[src/rtl/reg_write_arbiter.sv]
// -----------------------------------------------------------------------------
// reg_write_arbiter
//
// Round-robin write arbiter that places four requesters in front of one shared
// n-bit enabled register (clk/reset/eable/D/Q). The arbiter drives the
// register's enable and D inputs. It returns a one-hot grant that also serves
// as the write acknowledge: each cycle with gnt[i]=1 presents exactly one write
// of d[i], sampled one cycle earlier. All outputs are registered.
//
// Optional feature macro: REG_ARB_LOCK_EN
//   defined   - a granted requester that holds lock[i] and req[i] keeps
//               ownership for up to MAX_LOCK back-to-back writes.
//   undefined - lock is ignored. Every grant is a single write followed by one
//               IDLE cycle.
//
// Parameters
//   n         data width of the shared register and of each requester bus
//   MAX_LOCK  maximum consecutive writes of one locked owner (1..255)
//
// Ports
//   clk     in   system clock, rising edge
//   reset   in   synchronous, active-high
//   req     in   [3:0]   per-requester write request
//   lock    in   [3:0]   per-requester burst hold (only meaningful when granted)
//   d0..d3  in   [n-1:0] write data of requester 0..3
//   reg_en  out          enable input of the shared register
//   reg_d   out  [n-1:0] D input of the shared register (holds when reg_en=0)
//   gnt     out  [3:0]   one-hot grant / write acknowledge
//   busy    out          high while in WRITE
// -----------------------------------------------------------------------------
module reg_write_arbiter #(
  parameter int n        = 4,
  parameter int MAX_LOCK = 8
) (
  input  logic         clk,
  input  logic         reset,
  input  logic [3:0]   req,
  input  logic [3:0]   lock,
  input  logic [n-1:0] d0,
  input  logic [n-1:0] d1,
  input  logic [n-1:0] d2,
  input  logic [n-1:0] d3,
  output logic         reg_en,
  output logic [n-1:0] reg_d,
  output logic [3:0]   gnt,
  output logic         busy
);

  typedef enum logic {
    IDLE  = 1'b0,
    WRITE = 1'b1
  } state_t;

  state_t      state_reg;
  logic [1:0]  ptr_reg;    // highest-priority requester for the next arbitration
  logic [1:0]  idx_reg;    // current owner while in WRITE

  // Requester data gathered into an array so it can be indexed by owner.
  logic [n-1:0] d_arr [4];
  assign d_arr[0] = d0;
  assign d_arr[1] = d1;
  assign d_arr[2] = d2;
  assign d_arr[3] = d3;

  // Requests rotated so that req_rot[0] is the requester at ptr_reg. A
  // fixed-priority pick on the rotated vector then yields the round-robin
  // winner as an offset from ptr_reg.
  logic [3:0] req_rot;
  genvar gi;
  generate
    for (gi = 0; gi < 4; gi++) begin : g_rot
      assign req_rot[gi] = req[ptr_reg + 2'(gi)];
    end
  endgenerate

  logic       pick_valid;
  logic [1:0] pick_off;
  logic [1:0] pick_idx;

  always_comb begin
    pick_valid = 1'b0;
    pick_off   = 2'd0;
    // Scan from the lowest priority to the highest so that the first set bit
    // in search order is the last one assigned.
    for (int k = 3; k >= 0; k--) begin
      if (req_rot[k]) begin
        pick_valid = 1'b1;
        pick_off   = 2'(k);
      end
    end
  end

  assign pick_idx = ptr_reg + pick_off;

  // Burst continuation decision for the current owner.
  logic cont;

`ifdef REG_ARB_LOCK_EN
  logic [7:0] cnt_reg;    // writes already presented in the current burst

  assign cont = lock[idx_reg] & req[idx_reg] & (cnt_reg < 8'(MAX_LOCK));

  always_ff @(posedge clk) begin
    if (reset) begin
      cnt_reg <= 8'd0;
    end else if (state_reg == IDLE) begin
      if (pick_valid) begin
        cnt_reg <= 8'd1;
      end
    end else if (cont) begin
      cnt_reg <= cnt_reg + 8'd1;
    end
  end
`else
  // Without burst support every grant lasts exactly one write.
  logic unused_lock;
  localparam int unused_max_lock = MAX_LOCK;
  assign unused_lock = ^lock;
  assign cont        = 1'b0;
`endif

  // Main FSM with registered outputs.
  always_ff @(posedge clk) begin
    if (reset) begin
      state_reg <= IDLE;
      ptr_reg   <= 2'd0;
      idx_reg   <= 2'd0;
      reg_en    <= 1'b0;
      reg_d     <= '0;
      gnt       <= 4'b0000;
      busy      <= 1'b0;
    end else begin
      case (state_reg)
        IDLE: begin
          if (pick_valid) begin
            state_reg <= WRITE;
            idx_reg   <= pick_idx;
            ptr_reg   <= pick_idx + 2'd1;
            reg_en    <= 1'b1;
            reg_d     <= d_arr[pick_idx];
            gnt       <= 4'b0001 << pick_idx;
            busy      <= 1'b1;
          end else begin
            reg_en    <= 1'b0;
            gnt       <= 4'b0000;
            busy      <= 1'b0;
          end
        end

        WRITE: begin
          if (cont) begin
            // Same owner and grant; a fresh data word each cycle.
            reg_d     <= d_arr[idx_reg];
          end else begin
            // Release without arbitrating: this forces one IDLE cycle between
            // owners. reg_d keeps its last value.
            state_reg <= IDLE;
            reg_en    <= 1'b0;
            gnt       <= 4'b0000;
            busy      <= 1'b0;
          end
        end

        default: begin
          state_reg <= IDLE;
          reg_en    <= 1'b0;
          gnt       <= 4'b0000;
          busy      <= 1'b0;
        end
      endcase
    end
  end

endmodule

[config.mk]
export PLATFORM = ihp-sg13g2
export DESIGN_NAME = reg_write_arbiter
export DESIGN_NICKNAME = d
export VERILOG_FILES = /design/src/rtl/reg_write_arbiter.sv
export SDC_FILE = /design/constraint.sdc
export NUM_CORES = 1
export LEC_CHECK = 0
export BUFFER_PORTS_ARGS = -buffer_cell sg13g2_buf_2
export CAP_MARGIN = 5
export CORE_AREA = 25 25 88 91
export DETAILED_ROUTE_END_ITERATION = 10
export DIE_AREA = 0 0 113 116
export GPL_TIMING_DRIVEN = 0
export SYNTH_ARGS = -nofsm -noshare
export SYNTH_HDL_FRONTEND = slang
export SYNTH_SLANG_ARGS = --single-unit
[constraint.sdc]
create_clock -name clk -period 1.4 [get_ports clk]
set_input_delay 0.14 -clock clk [delete_from_list [all_inputs] [get_ports clk]]
set_output_delay 0.14 -clock clk [all_outputs]
set_load 0.03 [all_outputs]
==> results of run 1 <==
## metal layers
layer	share of wire	track usage
Metal5	0	0
Metal4	0.0048	0
Metal3	0.51	0.05347
Metal2	0.49	0.07454
## cells in the final DEF (no fill, tap or decap), drive strengths merged
master	n
a221oi	1
nand4	2
buf	40
nor3	1
and2	3
mux4	4
nand3b	2
tiehi	11
dfrbpq	11
nor2	4
inv	4
a21oi	7
nand2b	5
nand2	6
o21ai	10
xnor2	1
nor2b	4
or3	1
or2	1
nor4	1
## worst paths after layout
check              from        to  cells past startpoint
max reg2reg  ptr_reg[1]  reg_d[2]                      9
min reg2reg    reg_d[1]  reg_d[1]                      2
max          ptr_reg[1]  reg_d[2]                      9
min               reset  reg_d[0]                      2
## repair_timing
item,in CTS,in global routing
endpoints found under the hold margin,0,0
resized for setup,0,1
endpoints found under the setup margin,0,4
## power breakdown
| part | switching, mW | internal, mW |
|---|---|---|
| logic | 0.105 | 0.110 |
| clock network | 0.0663 | 0.0450 |
| registers | 0.0109 | 0.459 |
## kinds of logic (layout without fill, tap and decap cells)
logic type      Yosys count  count (layout)
compound gates           18              18
simple gates             30              30
flops                    11              11
other cells               1              11
xor+xnor                  1               1
buf+inv                   7              44
mux                       4               4
## layout make-up
class	count	share of cell area
plain buffers	4	0.03796
clock buffers	3	0.01627
multi-input cells	53	0.3839
clock inverters	1	0.003254
tie cells	11	0.04772
inverters	3	0.01085
flip-flops and latches	11	0.3221
repair buffers	33	0.1779
## metrics by stage
step,cells,power [mW],hold WS (ns)
floorplan,82,0.6241,0.1899
global placement,113,0.6856,0.3122
detailed placement,115,0.6934,0.3142
CTS,119,0.7983,0.1533
global route,119,0.8285,0.1518
finish,119,0.7964,0.1532
==> results.yml, run 1 <==
critical_path:
  cp_common_cell: "buf_8"
  crit_buf_inv: 3
  cp-start-kind: "flop"
  path_max_fanout: 8
  critical_path.cell_chain: "buf_8 -> buf_2 -> or3_1 -> nand4_1 -> o21ai_1 -> buf_8 -> mux4_1 -> nand2_1 -> a21oi_2"
  endpoint_kind: "flop"
  worstPathArrival_ns: 1.33
  rrSetupSlack_ns: 0.13
  slowest_stage: "mux4_1"
  critPathKind: "reg -> reg"
  worstPathRequired_ns: 1.46
  critPathTopFamily: "buffers and inverters"
  max_stage_delay_ns: 0.23
cells_and_area:
  seqCellArea_um2: 538.9
  fin_area_um2: 1673
  antenna_cells: 0
  post-route-util: 0.4172
  fin_nets: 146
  drive_gt1_frac: 0.3782
  syn2layout_area_growth_pct: 31.71
  multi_input_area_um2: 642.3
  fill_cells: 264
global_routing:
  grt_pass1_wl_um: 4449
  grt_util_all_layers: 0.03155
  grt_pass1_vias: 668
  grt_overflow_total: 0
  grt_max_degree: 9
  antenna_found_initial: 0
placement:
  portBuffers: 31
  preCtsSetupSlack_ns: 0.07324
  dp_hpwl_um: 2520
  post_dp_cell_area_um2: 1638
  routabilityCongestion: 0.6014
timing:
  max_freq_mhz: 787.9
  worstMarginPinSlew_ns: 0.3832
  finalClockSkew_ns: 0.006420
  setup_ws_ns: 0.1308
  finalCritPeriodShare: 0.9066
  setup_tns_ns: 0
  drv_fanout: 0
  rsz0062_at_grt: "no"
  drv_slew: 0
  relSlewSlack: 0.8472
  hold_violations: 0
  setup_viol: 0
  min_period_ns: 1.269
synthesis:
  yosysTopAreaCellShare: 0.4243
  syn_area_per_cell_um2: 17.64
  synth_warnings: 1
  synthMuxAreaShare: 0.1200
  synth_most_common_cell: "dfrbpq_1"
  synth.top_cells.by_area: "dfrbpq_1 (42%), mux4_1 (12%), o21ai_1 (7.1%)"
  synth-simple-area-share: 0.2243
  yosys_register_bits: 11
  synth_compound_area_frac: 0.1500
  synth_xor_area_frac: 0.01143
  synth_common_cells: "dfrbpq_1 (11), o21ai_1 (10), nand2_1 (6), nand2b_1 (5)"
  ys_seq_area_frac: 0.4243
  synth_area_um2: 1270
  yosysTopAreaCell: "dfrbpq_1"
  synth_comb_area_leader: "simple AND/OR/NAND/NOR gates"
  synth_ff_type: "dfrbpq_1"
  synth_cell_type_count: 25
  synthCells: 72
detailed_routing:
  route.metal3.wl_um: 1480
  drt-metal2-wl_um: 1435
  drc: 0
  drt-total-wl_um: 2929
  route.vias.total: 626
  wl_metal4_um: 14
  ant_nets: 0
  drt_iter0_drc: 22
  first_pass_iters: 4
  post_drt_wl_per_cell_um: 24.61
  via_per_inst: 5.261
floorplanning:
  design.die.area_um2: 13110
  taps: 0
  die_x_um: 113
  coreArea_um2: 4010
  num_io_pins: 36
  initial_utilization: 0.3167
  die_h_um: 116
  rows: 17
worst_hold_path:
  hold_path.class: "in -> reg"
clock_tree:
  cts_max_level: 1
  cts_root_buf: "buf_2"
  cts_tree: "done"
  clock_path_buffers: 2
  cts-buffers-inserted: 3
  clock_latency_ns: 0.17
  numClockSinks: 11
  postCtsSetupBuffers: 0
  holdBufCountCts: 0
  cts.reportedPaths.clkPinSlew_ns: 0.07
power_and_ir_drop:
  power_density_nw_per_um2: 476.1
  irDropWorstVdd_v: 0.004450
  leakage_nw: 152.8
job:
  max_cap_violations: 0
run_status:
  status: "finished clean"
Power figures use the tool's default switching activity.
==> run 2: changes to the inputs <==
- clock period: 1.4 -> 1.5 ns (I/O delays scaled with it)
==> run 2 against run 1 <==
Against the previous run:
- via count shrank 2.1%
- register-to-register slack better by 0.04 ns
- cell count is the same
- cell area shrank 0.11%
- routed wire length is essentially flat
==> results.yml, run 2 (synthesis results as in run 1) <==
power_and_ir_drop:
  seq_power_share: 0.591
  clockPowerShare: 0.140
  p_comb_frac: 0.269
  power_density_nw_per_um2: 444.4
  p_int_mw: 0.5723
  power.switching_mw: 0.1701
  irDropWorstVdd_v: 0.004148
  switching_share: 0.2291
  leakage_nw: 152.7
clock_tree:
  cts-buffers-inserted: 3
  cts_root_buf: "buf_2"
  clock_latency_ns: 0.17
  cts_tree: "done"
  cts.reportedPaths.clkPinSlew_ns: 0.07
  postCtsSetupBuffers: 0
  clock_path_buffers: 2
  ctsResizeCount: 0
  holdBufCountCts: 0
  cts_max_level: 1
  numClockSinks: 11
critical_path:
  critPathTopFamily: "buffers and inverters"
  critPathKind: "reg -> reg"
  worstPathArrival_ns: 1.39
  crit_buf_inv: 3
  max_stage_delay_ns: 0.23
  cp_common_cell: "buf_8"
  critical_path.cell_chain: "buf_8 -> buf_1 -> or3_1 -> nand4_1 -> o21ai_1 -> buf_8 -> mux4_1 -> nand2_1 -> a21oi_2"
  slowest_stage: "mux4_1"
  endpoint_kind: "flop"
  cp-start-kind: "flop"
  path_max_fanout: 8
  worstPathRequired_ns: 1.56
cells_and_area:
  fin_nets: 146
  antenna_cells: 0
  drive_gt1_frac: 0.3697
  mostFrequentLayoutCells: "buf_2 (35), dfrbpq_1 (11), tiehi (11)"
  syn2layout_area_growth_pct: 31.57
  final_common_cell: "buf_2"
timing:
  setup_viol: 0
  rsz0062_at_grt: "no"
  min_period_ns: 1.331
  hold_violations: 0
  finalCritPeriodShare: 0.8874
  worstMarginPinSlew_ns: 0.3835
  relSlewSlack: 0.8471
  finalClockSkew_ns: 0.006420
  drv_slew: 0
  max_freq_mhz: 751.3
  drv_fanout: 0
  setup_tns_ns: 0
  setup_ws_ns: 0.1689
worst_hold_path:
  hold_path.class: "in -> reg"
global_routing:
  grt_util_all_layers: 0.03155
  grt_overflow_total: 0
  antenna_found_initial: 0
  grt_max_degree: 9
  grt_pass1_wl_um: 4449
  grt_pass1_vias: 668
floorplanning:
  coreArea_um2: 4010
  initial_utilization: 0.3167
  rows: 17
  taps: 0
  design.die.area_um2: 13110
  die_h_um: 116
  die_x_um: 113
  num_io_pins: 36
detailed_routing:
  drt-metal2-wl_um: 1445
  drt_iter0_drc: 21
  drt-total-wl_um: 2928
  first_pass_iters: 4
  via_per_inst: 5.151
  wl_metal4_um: 18
  route.vias.total: 613
  post_drt_wl_per_cell_um: 24.61
  ant_nets: 0
  drc: 0
  route.metal3.wl_um: 1463
run_status:
  status: "finished clean"
placement:
  portBuffers: 31
  dp_hpwl_um: 2520
  preCtsSetupSlack_ns: 0.1732
  routabilityCongestion: 0.6014
job:
  max_cap_violations: 0
[run 2: changes by cell type in the layout (fill, tap and decap cells not counted)]
cell / previous run / this run
buf_2: 36 / 35
buf_1: 2 / 3
[run 2: power groups by stage]
| stage | clock network, mW | logic (mW) | registers, mW |
|---|---|---|---|
| after detailed placement | 0 | 0.201 | 0.446 |
| after global placement | 0 | 0.192 | 0.448 |
| final | 0.104 | 0.200 | 0.439 |
| after global routing | 0.115 | 0.218 | 0.440 |
| after floorplan | 0 | 0.116 | 0.466 |
| after CTS | 0.105 | 0.202 | 0.439 |
[run 2: layout make-up]
type	count	area, um2
Fill cell	265	2339
Multi-Input combinational cell	53	642.3
Sequential cell	11	538.9
Timing Repair Buffer	33	295.7
Tie cell	11	79.83
Buffer	4	63.50
Clock buffer	3	27.22
Inverter	3	18.14
Clock inverter	1	5.443
[run 2: per-layer routing]
| layer | share of wire | track usage |
|---|---|---|
| Metal3 | 0.50 | 0.05347 |
| Metal5 | 0 | 0 |
| Metal4 | 0.0061 | 0 |
| Metal2 | 0.49 | 0.07454 |
[run 2: path summary, 6_finish.rpt]
path                            startpoint  endpoint  slack, ns  depth (start not counted)
worst max-delay path            ptr_reg[1]  reg_d[2]       0.17                          9
worst min-delay path                 reset  reg_d[0]       0.16                          2
worst max register to register  ptr_reg[1]  reg_d[2]       0.17                          9
worst min register to register    reg_d[1]  reg_d[1]       0.34                          2
[run 2: metrics by stage]
step	hold WS, ns	total power, mW	util	instances	area, um2
2_1_floorplan	0.1999	0.5825	-	82	1343
3_3_place_gp	0.3122	0.6399	0.4050	113	1624
3_5_place_dp	0.3142	0.6472	0.4086	115	1638
4_1_cts	0.1633	0.7451	0.4167	119	1671
5_1_grt	0.1618	0.7726	0.4167	119	1671
6_report	0.1632	0.7426	0.4167	119	1671
==> run 3: changes to the inputs <==
- BUFFER_PORTS_ARGS: -buffer_cell sg13g2_buf_2 -> -buffer_cell sg13g2_buf_4
==> run 3 against run 2 <==
Against the previous run:
- critical path depth is the same
- cell area up 10%
- sequential power hardly changed
- clock skew barely moved
- critical path type unchanged
- die area did not move
- setup slack got worse by 0.019 ns
- register-to-register slack got worse by 0.02 ns
- critical endpoint unchanged
- cell count stayed put
- core utilization grew 4.2 points
==> results.yml, run 3 (synthesis results as in run 1) <==
run_status:
  status: "finished clean"
timing:
  setup_ws_ns: 0.1498
  drv_fanout: 0
  fin_hold_ws_ns: 0.1360
  relSlewSlack: 0.8452
  hold_violations: 0
  drv_slew: 0
  finalClockSkew_ns: 0.006028
  setup_viol: 0
  rsz0062_at_grt: "no"
  setup_tns_ns: 0
  finalCritPeriodShare: 0.9001
  worstMarginPinSlew_ns: 0.3881
  max_freq_mhz: 740.6
  min_period_ns: 1.350
critical_path:
  cp-start-kind: "flop"
  worstPathRequired_ns: 1.56
  path_max_fanout: 8
  worstPathArrival_ns: 1.41
  endpoint_kind: "flop"
  cp_common_cell: "buf_8"
  slowest_stage: "mux4_1"
  critical_path.cell_chain: "buf_8 -> buf_1 -> or3_1 -> nand4_1 -> o21ai_1 -> buf_8 -> mux4_1 -> nand2_1 -> a21oi_2"
  max_stage_delay_ns: 0.24
  critPathKind: "reg -> reg"
placement:
  preCtsSetupSlack_ns: 0.1563
  post_dp_cell_area_um2: 1807
  dp_hpwl_um: 2535
  routabilityCongestion: 0.5720
  dp_cells: 115
  portBuffers: 31
clock_tree:
  cts_tree: "done"
  cts_root_buf: "buf_2"
  clock_latency_ns: 0.17
  cts.reportedPaths.clkPinSlew_ns: 0.07
  numClockSinks: 11
  ctsResizeCount: 0
  cts_max_level: 1
  postCtsSetupBuffers: 0
  clock_path_buffers: 2
  holdBufCountCts: 0
  cts-buffers-inserted: 3
worst_hold_path:
  hold_path.class: "in -> reg"
detailed_routing:
  drc: 0
  via_per_inst: 5.084
  route.vias.total: 605
  drt-total-wl_um: 2999
  first_pass_iters: 4
  wl_metal4_um: 8
  ant_nets: 0
  drt-metal2-wl_um: 1465
  post_drt_wl_per_cell_um: 25.20
  drt_iter0_drc: 13
  route.metal3.wl_um: 1524
cells_and_area:
  antenna_cells: 0
  fill_cells: 235
  seqCellArea_um2: 538.9
  final_cells: 119
  multi_input_area_um2: 642.3
  mostFrequentLayoutCells: "buf_4 (31), dfrbpq_1 (11), tiehi (11)"
  fin_area_um2: 1840
  post-route-util: 0.4588
  drive_gt1_frac: 0.3697
  syn2layout_area_growth_pct: 44.86
  final_common_cell: "buf_4"
  fin_nets: 146
global_routing:
  grt_overflow_total: 0
  grt_pass1_wl_um: 4737
  grt_util_all_layers: 0.03327
  grt_pass1_vias: 687
  antenna_found_initial: 0
  grt_max_degree: 9
power_and_ir_drop:
  irDropWorstVdd_v: 0.003000
  leakage_nw: 150.2
  finalPower_mw: 0.7649
  power_density_nw_per_um2: 415.7
floorplanning:
  coreArea_um2: 4010
  rows: 17
  num_io_pins: 36
  die_h_um: 116
  taps: 0
  design.die.area_um2: 13110
  initial_utilization: 0.3167
  die_x_um: 113
job:
  max_cap_violations: 0
run 3: cell type report:
class                   count  area share
plain buffers               4     0.03452
tie cells                  11     0.04339
multi-input cells          53      0.3491
inverters                   3    0.009862
clock inverters             1    0.002959
clock buffers               3     0.01479
flip-flops and latches     11      0.2929
repair buffers             33      0.2525
run 3: worst max-delay path, delay by kind of cell (launching register included):
family / cells / cell delay, ns
multiplexers: 1 / 0.24
AO/OA/AOI/OAI: 2 / 0.14
AND/OR/NAND/NOR: 3 / 0.30
flip-flops: 1 / 0.20
buffers and inverters: 3 / 0.35
run 3: worst paths after layout:
check                                start        to  slack, ns  cells past startpoint
worst max-delay path            ptr_reg[1]  reg_d[2]       0.15                      9
worst min-delay path                 reset  reg_d[1]       0.14                      2
worst max register to register  ptr_reg[1]  reg_d[2]       0.15                      9
worst min register to register    reg_d[1]  reg_d[1]       0.33                      2
run 3: routing by layer:
metal / global-route usage / part of all wire / up-vias
Metal5: 0 / 0 / -
Metal4: 0 / 0.0027 / 0
Metal3: 0.05599 / 0.51 / 2
Metal2: 0.07911 / 0.49 / 255
Metal1: - / - / 348
run 3: power breakdown:
part | switching [mW] | internal (mW)
Clock | 0.0616 | 0.0420
Combinational | 0.0986 | 0.123
Sequential | 0.0104 | 0.429
Total | 0.171 | 0.594
